**config.mk**
```make
export PLATFORM = ihp-sg13g2
export DESIGN_NAME = lzc_reg
export DESIGN_NICKNAME = d
export VERILOG_FILES = /design/src/rtl/lzc_pkg.sv /design/src/rtl/lzc_nib.sv /design/src/rtl/lzc_reg.sv
export SDC_FILE = /design/constraint.sdc
export NUM_CORES = 1
export LEC_CHECK = 0
export BUFFER_PORTS_ARGS = -buffer_cell sg13g2_buf_2
export CAP_MARGIN = 20
export CORE_AREA = 18 18 81 84
export CTS_CLUSTER_DIAMETER = 50
export DETAILED_ROUTE_END_ITERATION = 10
export DIE_AREA = 0 0 99 102
export HOLD_SLACK_MARGIN = 0.06
export PLACE_DENSITY = 0.51
export SLEW_MARGIN = 20
export SYNTH_ARGS = -nofsm -noshare
export SYNTH_HDL_FRONTEND = slang
export SYNTH_SLANG_ARGS = --single-unit
```
**constraint.sdc**
```tcl
create_clock -name clk -period 1.1 [get_ports clk]
set_input_delay 0.22 -clock clk [delete_from_list [all_inputs] [get_ports clk]]
set_output_delay 0.22 -clock clk [all_outputs]
set_load 0.05 [all_outputs]
```
**src/rtl/lzc_pkg.sv**
```systemverilog
// Shared constants and helpers for the registered leading-zero counter.
package lzc_pkg;

    localparam int LZC_M = 12;
    localparam int LZC_N = 12;
    localparam int GW    = 4;

    // Count width able to hold every value 0..w without wrap.
    function automatic int lzc_cw(input int w);
        return $clog2(w + 1);
    endfunction

endpackage

```
**src/rtl/lzc_nib.sv**
```systemverilog
// 4-bit priority encoder: leading-zero count of one group plus an all-zero flag.
module lzc_nib (
    input  logic [3:0] d_i,
    output logic [1:0] cnt_o,
    output logic       zero_o
);

    always_comb begin
        cnt_o  = 2'd3;
        zero_o = 1'b0;
        casez (d_i)
            4'b1???: cnt_o = 2'd0;
            4'b01??: cnt_o = 2'd1;
            4'b001?: cnt_o = 2'd2;
            4'b0001: cnt_o = 2'd3;
            default: zero_o = 1'b1;
        endcase
    end

endmodule

```
**src/rtl/lzc_reg.sv**
```systemverilog
// Registered leading-zero counter for a raw QM.N word (MSB = bit W-1).
// Define LZC_PIPE2_EN to register the per-group flags/counts first (latency 2).
module lzc_reg
    import lzc_pkg::*;
#(
    parameter  int M  = LZC_M,
    parameter  int N  = LZC_N,
    localparam int W  = M + N,
    localparam int CW = lzc_cw(W)
) (
    input  logic          clk,
    input  logic          reset,
    input  logic          i_valid,
    input  logic [W-1:0]  i_data,
    output logic          o_valid,
    output logic [CW-1:0] o_lzc,
    output logic          o_zero
);

    localparam int NG = (W + GW - 1) / GW;
    localparam int PW = NG * GW;

    // LSB-side zero padding can never hold the first set bit, so the count stays <= W.
    logic [PW-1:0]         pad_w;
    logic [NG-1:0]         nib_zero;
    logic [NG-1:0][1:0]    nib_cnt;

    assign pad_w = PW'(i_data) << (PW - W);

    for (genvar g = 0; g < NG; g++) begin : g_nib
        lzc_nib u_nib (
            .d_i    (pad_w[PW-1-GW*g -: GW]),
            .cnt_o  (nib_cnt[g]),
            .zero_o (nib_zero[g])
        );
    end

    logic               sel_v;
    logic [NG-1:0]      sel_zero;
    logic [NG-1:0][1:0] sel_cnt;

`ifdef LZC_PIPE2_EN
    logic               v1_q;
    logic [NG-1:0]      grp_zero_q;
    logic [NG-1:0][1:0] grp_cnt_q;

    always_ff @(posedge clk or posedge reset) begin
        if (reset) begin
            v1_q       <= 1'b0;
            grp_zero_q <= '0;
            grp_cnt_q  <= '0;
        end else begin
            v1_q <= i_valid;
            if (i_valid) begin
                grp_zero_q <= nib_zero;
                grp_cnt_q  <= nib_cnt;
            end
        end
    end

    assign sel_v    = v1_q;
    assign sel_zero = grp_zero_q;
    assign sel_cnt  = grp_cnt_q;
`else
    assign sel_v    = i_valid;
    assign sel_zero = nib_zero;
    assign sel_cnt  = nib_cnt;
`endif

    logic [CW-1:0] lzc_d;
    logic          zero_d;

    // Scan from the LSB group upward so the most-significant non-zero group wins.
    always_comb begin
        lzc_d  = CW'(W);
        zero_d = 1'b1;
        for (int unsigned i = 0; i < NG; i++) begin
            if (!sel_zero[NG-1-i]) begin
                lzc_d  = CW'(GW * (NG - 1 - i)) + CW'(sel_cnt[NG-1-i]);
                zero_d = 1'b0;
            end
        end
    end

    logic          valid_q;
    logic [CW-1:0] lzc_q;
    logic          zero_q;

    always_ff @(posedge clk or posedge reset) begin
        if (reset) begin
            valid_q <= 1'b0;
            lzc_q   <= '0;
            zero_q  <= 1'b0;
        end else begin
            valid_q <= sel_v;
            if (sel_v) begin
                lzc_q  <= lzc_d;
                zero_q <= zero_d;
            end
        end
    end

    assign o_valid = valid_q;
    assign o_lzc   = lzc_q;
    assign o_zero  = zero_q;

endmodule

```
# [Word level (Yosys, flattened, before mapping)]
# Index checks and enable logic that the tools add are counted.
[classes] add_sub_neg=5 n_eq_ne=18 muxes=18 n_reduce_logical=6
[ops] operator="2-bit case mux with 3 select lines" n=6
[ops] operator="5-bit two-way mux" n=6
[ops] operator="4-bit by 1-bit equality test with 1-bit output, second input constant" n=6
[ops] operator="4-bit OR reduction" n=6
[ops] operator="3-bit by 1-bit equality test with 1-bit output, second input constant" n=6
[ops] operator="2-bit by 1-bit equality test with 1-bit output, second input constant" n=6
[ops] operator="4-bit by 2-bit adder with 5-bit output, first input constant" n=2
[ops] operator="5-bit by 2-bit adder with 5-bit output, first input constant" n=2
[ops] operator="1-bit two-way mux" n=6
[ops] operator="3-bit by 2-bit adder with 4-bit output, first input constant" n=1
[totals] regBits=7 in_bits=27 output_inout_bits=7 elab_cells=50

# [Longest topological paths before layout]
# Gate-level depths: netlist of run 1.
[depth] word_depth=9 ltp_mapped=5 mapped_depth_nobuf=5

# [By module]
# A second synthesis of run 1 with hierarchy kept.
[unflattened] cells_unflattened=73 area_unflattened_um2=981.4
[by_module_without_submodules] mod="lzc_reg" instances=1 cells_each=49 area_per_inst_um2=720.2 seq_area_each_um2=342.9
[by_module_without_submodules] mod="lzc_nib" instances=6 cells_each=4 area_per_inst_um2=43.5 seq_area_each_um2=0.0

# [Worst setup path after synthesis of run 1]
# Ideal clock, no wire load.
[synth_path] path_kind="input -> register" start="input port i_data[10]" end="register zero_q, in the netlist o_zero" setup_time_ns=0.128 arrival_ns=0.708 required_ns=0.972 path_slack_ns=0.264 stages=4 n_path_buf=0 path_cell_list="nor4_1 > nand2_2 > or2_1 > o21ai_1"
[synth_between] elab_chain_len=6 elab_cells_between_ends=8 classes_between="eq/ne: 3; mux: 4; reduce/logical: 1"
[synth_lines] element="from (decl)" line_no="lzc_reg.sv:14" rtl="input logic [W-1:0] i_data,"
[synth_lines] element="4-bit by 1-bit equality test with 1-bit output (tied with other cells)" line_no="lzc_nib.sv:11" rtl="casez (d_i)"
[synth_lines] element="4-bit OR reduction (no line) (*)"
[synth_lines] element="1-bit two-way mux (*) (4 in a row)" line_no="lzc_reg.sv:78" rtl="if (!sel_zero[NG-1-i]) begin"
[synth_lines] element="to (signal assigned)" line_no="lzc_reg.sv:98" rtl="zero_q <= zero_d;"
[synth_lines] element="to (decl)" line_no="lzc_reg.sv:87" rtl="logic zero_q;"
# Every way passes the cells marked *; elsewhere a longest branch is shown, timed or not.
# A chain may end at the register's enable or synchronous reset.

# [Final worst setup path of run 1]
[layout_path] start="input port i_data[21]" end="register zero_q, in the netlist o_zero"
[layout_between] elab_chain_len=3 elab_cells_between_ends=4 classes_between="eq/ne: 2; mux: 1; reduce/logical: 1"
[layout_lines] element="4-bit by 1-bit equality test with 1-bit output or 3-bit by 1-bit equality test with 1-bit output (tied branches)" line_no="lzc_nib.sv:11"
[layout_lines] element="4-bit OR reduction (no line) (*)"
[layout_lines] element="1-bit two-way mux (*)" line_no="lzc_reg.sv:78"
# Marked as above.

==> results by group, run 1 <==
Timing
  • Achievable Freq: 1.18 GHz
  • Fin crit period: 0.849 ns
  • Tightest Pin Transition: between 0.2 and 0.25 ns
  • Pins over their fanout limit: 0
  • Fin. Hold Viols: 0
  • Unrepaired setup endpoints after global routing: false
  • Max-slew headroom: about nine tenths
  • Final setup violating endpoints: 0
  • Tcrit/Tclk final: 77.2%
  • Max Slew Vio Count: 0
  • Sum Neg Setup Slack: 0 ns
  • Clock skew: 0 ns

Synthesis
  • Seq/Total Area, Yosys: 35.3%
  • Syn Inst Count: 72
  • Synthesis-stage register bit count: 7
  • Post-Syn Nets: 99
  • Netlist cell types: 22
  • YS warnings: 1
  • Synth Cell Area: 973 um^2
  • Mean post-synth cell area: around 14 um^2

Pwr
  • Switching Share: 20.2%
  • Psw: about 0.12 mW
  • Clock Power Share: 19.1%
  • Max VDD drop: about 0.6 mV
  • Leakage: 170 nW
  • Combinational share of power: 19.1%
  • Power Dens Cells: 438 nW/um^2
  • P_int: 0.458 mW
  • Reg power frac: 61.8%

Routing
  • DRT antenna net count: 0
  • Pre-Repair DR Iteration Count: 3
  • Via-to-Cell Ratio: 5.18
  • Routed len/inst: 21.8 um
  • DR vias: 570
  • Initial DRC count: 37
  • Routed WL: between 2000 and 2500 um
  • DR DRC count: 0

Critical path
  • Critical path capture point type: flop
  • Worst EP required: 1.12 ns
  • CP startpoint kind: primary input
  • Crit path arrival time: 0.87 ns
  • CP top delay family: simple AND/OR/NAND/NOR gates
  • Crit Path Category: in -> reg
  • Slowest stage delay, CP: 0.16 ns
  • Crit path buf inv count: 1
  • CP max-delay cell: nand2b_1
  • Critical Path Fanout Max: 3
  • Worst path cell trace: buf_2 > nor2_2 > nand3_1 > nand2b_1 > or2_1 > o21ai_1

Status
  • Outcome: finished, final reports clean

Layout
  • Layout Area Growth over Synthesis: 34.9%
  • Antenna cells: 0
  • Util after Layout: 32.7%
  • Final instance count without filler cells: 110
  • Design area: 1310 um^2
  • Nets: about 140
  • Share of cells above drive strength 1: around two fifths

Hold path
  • Worst Hold Class: in -> reg

Clock network
  • CTS H-tree lvls: 1
  • Clock buffer count from CTS: 3
  • Post-CTS sizing: 0
  • Clk slew on worst S/H paths: 0.04 ns
  • TritonCTS Sinks: 7
  • CTS Hold Buffers Added: 0
  • Longest Clk Path Bufs: 2
  • TritonCTS clock tree: done
  • Post-CTS Setup Inserts: 0
  • Clock root buffer master: buf_2
  • Worst-Skew Late Latency: 0.14 ns

Floorplan
  • Die Wd: around 99 um
  • Std cell rows: 17
  • Initial core utilization: 24.3%
  • # Taps: 0
  • Die Footprint: 10100 um^2
  • Die Ht: 102 um
  • Io pins: 34
  • Core Footprint: 4010 um^2

Global route
  • Largest net degree at the start of global routing: 8
  • Total track usage: approximately 3.4%
  • Number of global-route vias before repair: 640
  • First-pass GRT wire length: 3780 um
  • Initial antenna violation count: 0
  • Grt ovf: 0

Placement
  • Placed cells: 106
  • Routability cong.: ~0.5
  • Placed inst area: about 1300 um^2
  • PortBufs: 33
  • Dpl hpwl: 2150 um

Run
  • Max cap viols: 0
## layout by cell type, fill, tap and decap left out, types with 2 or more instances in the layout
cell type / count
buf_2: 36
dfrbpq_1: 7
nor2_2: 2
nand2_1: 2
a21oi_1: 5
nor2_1: 5
nand2b_1: 9
nor2b_1: 3
nor4_1: 3
inv_1: 9
nor3_1: 3
or4_1: 2
o21ai_1: 10
nand3_1: 2
nor4_2: 3
## worst register-to-register path, stage delays in order (launching register included)
cell	delay, ns
dfrbpq_1	0.19
nand2b_1	0.04
nand3_1	0.08
a21o_1	0.11
## stage by stage
step	total power, mW	hold WS, ns	worst slack [ns]
after floorplan	0.408	0.252	0.264
after detailed placement	0.470	0.286	0.108
after CTS	0.577	0.199	0.259
final	0.575	0.199	0.251
after global routing	0.599	0.191	0.211
after global placement	0.468	0.282	0.118
## path summary, 6_finish.rpt
kind | startpoint | end | slack [ns] | cells past startpoint
max | i_data[21] | o_zero | 0.25 | 6
min | i_valid | o_valid | 0.20 | 1
max reg2reg | o_lzc[0] | o_lzc[0] | 0.57 | 3
min reg2reg | o_lzc[2] | o_lzc[2] | 0.30 | 2
max in group asynchronous | reset | o_lzc[0] | 0.66 | 2
min in group asynchronous | reset | o_lzc[2] | 0.42 | 2
## kinds of logic after synthesis
kind of cell | after synthesis | synth area share, %
flip-flops | 7 | 35.3
AO/OA/AOI/OAI | 18 | 17.9
AND/OR/NAND/NOR | 39 | 42.4
buffers and inverters | 8 | 4.48
## flip-flops by register name, summed over array words and instances, names as in the netlist
signal,flops
o_lzc,5
o_valid,1
o_zero,1
## power groups by stage
| stage | combinational, mW | sequential, mW | clock, mW |
|---|---|---|---|
| 3_5_place_dp | 0.110 | 0.360 | 0 |
| 2_1_floorplan | 0.0329 | 0.375 | 0 |
| 5_1_grt | 0.121 | 0.356 | 0.122 |
| 3_3_place_gp | 0.109 | 0.360 | 0 |
| 4_1_cts | 0.110 | 0.356 | 0.110 |
| 6_report | 0.110 | 0.355 | 0.110 |
## cells in the mapped netlist
master    instances  area, um^2
or2_1             1        9.07
a22oi_1           1        10.8
a21oi_1           5        45.4
inv_1             8        43.5
or3_1             1        12.7
nand3b_1          1        12.7
a21o_1            1        12.7
nor2_2            2        21.8
nor4_1            3        32.7
dfrbpq_1          7         343
nand2_1           2        14.5
nor4_2            3        65.3
or4_1             2        29.0
and3_1            1        12.7
nor2b_1           3        27.2
nor2_1            5        36.3
a221oi_1          1        14.5
nand2b_1          9        81.6
nand3_1           2        18.1
nor3_1            3        27.2
o21ai_1          10        90.7
nand2_2           1        10.9
## metal layers
| metal | wire [um] | part of all wire [%] | track usage (%) | up-vias |
|---|---|---|---|---|
| Metal5 | 0 | 0 | 0 | - |
| Metal4 | 0 | 0 | 0 | 0 |
| Metal2 | 1450 | 60 | 8.98 | 235 |
| Metal3 | 955 | 40 | 4.87 | 0 |
| Metal1 | - | - | - | 335 |
## cell type report
| cell class | instances | area, um^2 |
|---|---|---|
| fill | 290 | 2700 |
| multi-input combinational | 57 | 586 |
| sequential | 7 | 343 |
| timing repair buffer | 34 | 307 |
| inverter | 8 | 43.5 |
| clock buffer | 3 | 27.2 |
| clock inverter | 1 | 5.44 |
No activity file was read; power rests on OpenSTA's default activity.
==> run 2, diff against run 1 <==
--- a/config.mk
+++ b/config.mk
@@ -5,6 +5,7 @@
 export SDC_FILE = /design/constraint.sdc
 export NUM_CORES = 1
 export LEC_CHECK = 0
+export ABC_AREA = 1
 export BUFFER_PORTS_ARGS = -buffer_cell sg13g2_buf_2
 export CAP_MARGIN = 20
 export CORE_AREA = 18 18 81 84
@@ -12,7 +13,7 @@
 export DETAILED_ROUTE_END_ITERATION = 10
 export DIE_AREA = 0 0 99 102
 export HOLD_SLACK_MARGIN = 0.06
-export PLACE_DENSITY = 0.51
+export PLACE_DENSITY = 0.54
 export SLEW_MARGIN = 20
 export SYNTH_ARGS = -nofsm -noshare
 export SYNTH_HDL_FRONTEND = slang
==> constraint.sdc (replaced) <==
create_clock -name clk -period 0.9 [get_ports clk]
set_input_delay 0.18 -clock clk [delete_from_list [all_inputs] [get_ports clk]]
set_output_delay 0.18 -clock clk [all_outputs]
set_load 0.05 [all_outputs]
==> run 2 against run 1 <==
Net effect:
- sequential cell count unchanged
- first-iteration DRC count fell by 49%
- core utilization grew 4.3 points
- combinational power grew 42%
- sequential power rose by 22%
- critical path depth is 10 higher
- sequential share of layout area fell by 3.1 points
- power increased by 26%
- synthesized cell count grew 35%
- critical path type unchanged
- largest cell class unchanged
- largest power group unchanged
==> results by group, run 2 <==
Clock network
  • TritonCTS clock tree: done
  • Post-CTS Setup Inserts: 0
  • Worst-Skew Late Latency: roughly 0.15 ns
  • CTS H-tree lvls: 1
  • Clock buffer count from CTS: 3
  • TritonCTS Sinks: 7
  • Longest Clk Path Bufs: 2
  • Clock root buffer master: buf_2
  • Clk slew on worst S/H paths: around 0.040 ns
  • Post-CTS sizing: 0

Global route
  • First-pass GRT wire length: 3790 um
  • Number of global-route vias before repair: 688
  • GR Util Metal3: around 5.7%
  • Total track usage: ~3.4%
  • Routing usage on Metal2: 8.04%
  • Initial antenna violation count: 0
  • Metal4 usage: 0%
  • Largest net degree at the start of global routing: 8
  • Busiest grt layer: Metal2
  • Grt ovf: 0

Floorplan
  • Initial core utilization: 27.1%
  • Die Wd: a little under 100 um
  • Die Ht: 102 um
  • # Taps: 0
  • Std cell rows: 17
  • Die Footprint: 10100 um^2
  • Io pins: 34
  • Core Footprint: 4010 um^2

Routing
  • DR DRC count: 0
  • Routed len/inst: 16.4 um
  • Via-to-Cell Ratio: 4.43
  • DR vias: 634
  • Pre-Repair DR Iteration Count: 4
  • Routed WL: around 2300 um
  • Initial DRC count: 19
  • DRT antenna net count: 0

Layout
  • Max FFs per register: 5
  • Most common cell after layout, fill and taps aside: buf_2
  • Final instance count without filler cells: 143
  • Share of cells above drive strength 1: between 40% and 50%
  • Most frequent cells in the layout: buf_2 (36), nand2_1 (23), inv_1 (19), o21ai_1 (10), nand2_2 (10)
  • Nets: 171
  • Layout Area Growth over Synthesis: 36.5%
  • Util after Layout: 37.1%
  • Antenna cells: 0

Critical path
  • Crit Path Category: in -> reg
  • Worst r2r dst: o_lzc[0]
  • CP top delay family: simple AND/OR/NAND/NOR gates
  • Worst path cell trace: buf_2 > inv_4 > nand2_1 > nand2_2 > nand2_2 > nand2_2 > nand2_2 > nand2_1 > nand2_2 > nand2_2 > nand2_2 > nand2_1 > nand2_2 > nand2_2 > nand2_2 > nand2_1
  • CP startpoint kind: primary input
  • Crit path arrival time: 0.82 ns
  • Crit path buf inv count: 2
  • CP max-delay cell: buf_2
  • Stages on worst setup path: 16
  • Critical Path Fanout Max: 2
  • Critical path origin: i_data[1]
  • Cell mode on critical path: nand2_2
  • RR Startpoint: o_lzc[0]
  • Depth of the worst register-to-register path: 2
  • Slowest stage delay, CP: roughly 0.06 ns
  • Critical path capture point type: flop
  • Reg2reg setup slack: between 0.4 and 0.5 ns
  • Worst EP required: 0.94 ns

Hold path
  • Worst hold start: i_valid
  • Hold Crit Depth: 4
  • Sink of the worst hold path: o_lzc[1]
  • Worst Hold Class: in -> reg

Timing
  • Min Hold Slack: 0.246 ns
  • Fin crit period: between 0.7 and 0.8 ns
  • Pins over their fanout limit: 0
  • Sum Neg Setup Slack: 0 ns
  • Max Slew Vio Count: 0
  • Clock skew: 0 ns
  • Unrepaired setup endpoints after global routing: false
  • Final setup violating endpoints: 0
  • Tightest Pin Transition: 0.183 ns
  • Setup WS post-layout: 0.114 ns
  • Max-slew headroom: a little over 90%
  • Tcrit/Tclk final: 87.4%
  • Achievable Freq: 1.27 GHz
  • Fin. Hold Viols: 0

Synthesis
  • Syn Inst Count: 97
  • Synth Cell Area: 1090 um^2
  • Netlist cell types: 17
  • Mean post-synth cell area: 11.2 um^2
  • Cell taking the most area after synthesis: dfrbpq_1
  • Synth area leaders: dfrbpq_1 (32%), nand2_1 (15%), nand2_2 (10%)
  • Commonest cells in the netlist: nand2_1 (23), inv_1 (18), nand2_2 (10), o21ai_1 (10), nor2_2 (9)
  • Synth Flop Type: dfrbpq_1
  • Seq/Total Area, Yosys: 31.5%
  • Area share of the largest cell type after synthesis: 31.5%
  • Most common cell in the netlist: nand2_1
  • YS warnings: 1
  • Synthesis-stage register bit count: 7
  • Post-Syn Nets: 124

Placement
  • Dpl hpwl: 2120 um
  • Placed cells: around 140
  • Setup slack at placement: -0.0518 ns
  • PortBufs: 33
  • Routability cong.: between 0.5 and 0.6

Pwr
  • Power Dens Cells: just under 500 nW/um^2
  • Max VDD drop: 3.36 mV
  • Leakage: between 150 and 200 nW

Run
  • Max cap viols: 0

Status
  • Outcome: finished, final reports clean
## run 2: final cells by class
class / count / area, um^2
clock inverter: 1 / 5.44
sequential: 7 / 343
multi-input combinational: 69 / 622
fill: 291 / 2520
clock buffer: 3 / 27.2
inverter: 21 / 123
timing repair buffer: 42 / 365
## run 2: through the flow
stage / instance area (um^2) / power (mW)
after global routing: 1490 / 0.766
after global placement: 1450 / 0.594
after detailed placement: 1450 / 0.597
after CTS: 1490 / 0.734
after floorplan: 1090 / 0.520
final: 1490 / 0.727
## run 2: power breakdown
| group | internal, mW | switching [mW] |
|---|---|---|
| Combinational | 0.0703 | 0.0855 |
| Sequential | 0.430 | 0.00331 |
| Clock | 0.0690 | 0.0681 |
| Total | 0.570 | 0.157 |
## run 2: cell families after synthesis
family,synth area share [%]
buffers and inverters,11.3
AO/OA/AOI/OAI,10.3
AND/OR/NAND/NOR,46.8
flip-flops,31.5
## run 2: worst max path at each step
stage / to
2_1_floorplan: o_lzc[0]
3_3_place_gp: o_lzc[0]
3_5_place_dp: o_lzc[0]
4_1_cts: o_lzc[0]
5_1_grt: o_lzc[2]
6_report: o_lzc[0]
## run 2: what timing repair did
item                                   CTS  global route
endpoints found under the hold margin    0             0
setup endpoints to repair                0             1
hold buffers                             0             0
## run 2: worst register-to-register path: stages, from the launching register on
cell      delay [ns]
dfrbpq_1        0.19
o21ai_1         0.08
nand2_1         0.06
## run 2: routing by layer
layer	share of wire (%)	routed length (um)	vias up
Metal1	-	-	389
Metal2	54	1260	241
Metal3	46	1070	4
Metal4	0.68	16	0
Metal5	0	0	-
==> run 3, diff against run 2 <==
--- a/config.mk
+++ b/config.mk
@@ -14,6 +14,7 @@
 export DIE_AREA = 0 0 99 102
 export HOLD_SLACK_MARGIN = 0.06
 export PLACE_DENSITY = 0.54
+export SETUP_SLACK_MARGIN = 0.5
 export SLEW_MARGIN = 20
 export SYNTH_ARGS = -nofsm -noshare
 export SYNTH_HDL_FRONTEND = slang
==> run 3 against run 2 <==
Net effect:
- highest routed layer unchanged
- sequential cell count stayed put
- count of clock-buffer cells in the layout stayed put
- final cell count is 13% higher
- clock skew stayed put
- design area is 37% higher
- clock power hardly changed
- register-to-register slack worse by 0.11 ns
- via count is 14% higher
==> results by group, run 3 (synthesis results as in run 2) <==
Clock network
  • Clock root buffer master: buf_2
  • CTS H-tree lvls: 1
  • Longest Clk Path Bufs: 2
  • CTS Hold Buffers Added: 0
  • TritonCTS Sinks: 7
  • Clk slew on worst S/H paths: 0.05 ns
  • TritonCTS clock tree: done
  • Clock buffer count from CTS: 3
  • Worst-Skew Late Latency: 0.15 ns

Floorplan
  • Std cell rows: 17
  • Io pins: 34
  • Die Footprint: 10100 um^2
  • Die Ht: 102 um
  • # Taps: 0
  • Initial core utilization: 27.1%
  • Die Wd: 99 um
  • Core Footprint: 4010 um^2

Critical path
  • Slowest stage delay, CP: around 0.06 ns
  • Worst path cell trace: buf_16 > inv_8 > nand2_2 > nand2_2 > nand2_2 > nand2_2 > nand2_2 > nand2_2 > nand2_2 > nand2_2 > nand2_2 > nand2_2 > nand2_2 > nand2_2 > nand2_2 > nand2_2
  • RR Startpoint: o_lzc[0]
  • Cell mode on critical path: nand2_2
  • Crit Path Category: in -> reg
  • CP max-delay cell: buf_16
  • Crit path arrival time: 0.80 ns
  • Critical path origin: i_data[1]
  • Worst EP required: 0.94 ns
  • CP startpoint kind: primary input
  • Critical Path Fanout Max: 2
  • Critical path capture point type: flop

Timing
  • Fin crit period: 0.763 ns
  • Pins over their fanout limit: 0
  • Min Hold Slack: 0.247 ns
  • Clock skew: 0 ns
  • Tightest Pin Transition: 0.115 ns
  • Achievable Freq: 1.31 GHz
  • Final setup violating endpoints: 0
  • Max Slew Vio Count: 0
  • Unrepaired setup endpoints after global routing: true
  • Tcrit/Tclk final: 84.8%
  • Max-slew headroom: 95.4%
  • Sum Neg Setup Slack: 0 ns
  • Fin. Hold Viols: 0

Global route
  • Number of global-route vias before repair: slightly below 800
  • Grt ovf: 0
  • Total track usage: 4.02%
  • First-pass GRT wire length: 4510 um
  • Largest net degree at the start of global routing: 8
  • Initial antenna violation count: 0

Routing
  • DR DRC count: 0
  • Via-to-Cell Ratio: 4.45
  • Metal4 wire len: 21 um
  • Routed len/inst: 16.8 um
  • Metal3 WL: 1110 um
  • Pre-Repair DR Iteration Count: 4
  • DRT antenna net count: 0
  • DR vias: 721
  • Routed WL: 2720 um
  • Metal2 wire length: 1580 um
  • Initial DRC count: 26

Layout
  • Share of cells above drive strength 1: 50.6%
  • Antenna cells: 0
  • Most common cell after layout, fill and taps aside: buf_1
  • Most frequent cells in the layout: buf_1 (28), buf_2 (19), nand2_2 (18), inv_1 (15), nand2_1 (15)
  • Layout Area Growth over Synthesis: 86.3%
  • Nets: 190
  • Seq. cell area: roughly 360 um^2
  • Max FFs per register: 5
  • Design area: 2030 um^2
  • Multi-input gate area: 662 um^2
  • Final instance count without filler cells: 162
  • Fill cells: between 200 and 300

Placement
  • Placed inst area: 1480 um^2
  • Dpl hpwl: ~2200 um
  • Routability cong.: 0.513
  • PortBufs: 33
  • Placed cells: 138

Hold path
  • Worst hold start: i_valid
  • Worst Hold Class: in -> reg

Pwr
  • Max VDD drop: approximately 1 mV
  • Power Dens Cells: 405 nW/um^2
  • Leakage: 142 nW

Status
  • Outcome: finished, final reports clean

Run
  • Max cap viols: 0
run 3: cell type report:
class	instances	area share (%)
Sequential cell	7	17.5
Clock buffer	3	1.34
Clock inverter	1	0.268
Multi-Input combinational cell	69	32.6
Inverter	21	6.98
Timing Repair Buffer	61	41.2
run 3: critical path, delay by kind of cell:
kind          cells  cell delay, ns
simple gates     14            0.52
buf+inv           2            0.08
run 3: path summary, 6_finish.rpt:
path | to | slack (ns) | cells past startpoint
hold / removal | o_zero | 0.25 | 4
setup reg to reg | o_lzc[0] | 0.35 | 3
hold reg to reg | o_zero | 0.37 | 3
max in group asynchronous | o_zero | 0.58 | 2
setup / recovery | o_lzc[0] | 0.14 | 16
min in group asynchronous | o_lzc[1] | 0.30 | 2
run 3: report_power, final:
part           internal (mW)  total (mW)  switching [mW]
clock                 0.0690       0.138          0.0685
combinational          0.145       0.244          0.0995
sequential             0.435       0.440         0.00537
run 3: timing repair:
item | 4_1_cts | 5_1_grt
hold endpoints to repair | 0 | 0
gates resized for setup | 35 | 2
setup endpoints to repair | 13 | 13
setup buffers | 19 | 1
pin swaps | 12 | 2
run 3: layer usage:
metal   GRT usage, %  share of wire (%)
Metal4             0               0.77
Metal3          6.13                 41
Metal5             0                  0
Metal2          10.3                 58
run 3: stage by stage:
step / setup slack (ns) / power [mW] / utilization [%]
after floorplan: 0.104 / 0.529 / -
after global placement: -0.0158 / 0.603 / 37.0
after detailed placement: -0.0400 / 0.606 / 37.0
after CTS: 0.139 / 0.820 / 49.8
after global routing: 0.0783 / 0.864 / 50.6
final: 0.137 / 0.822 / 50.6
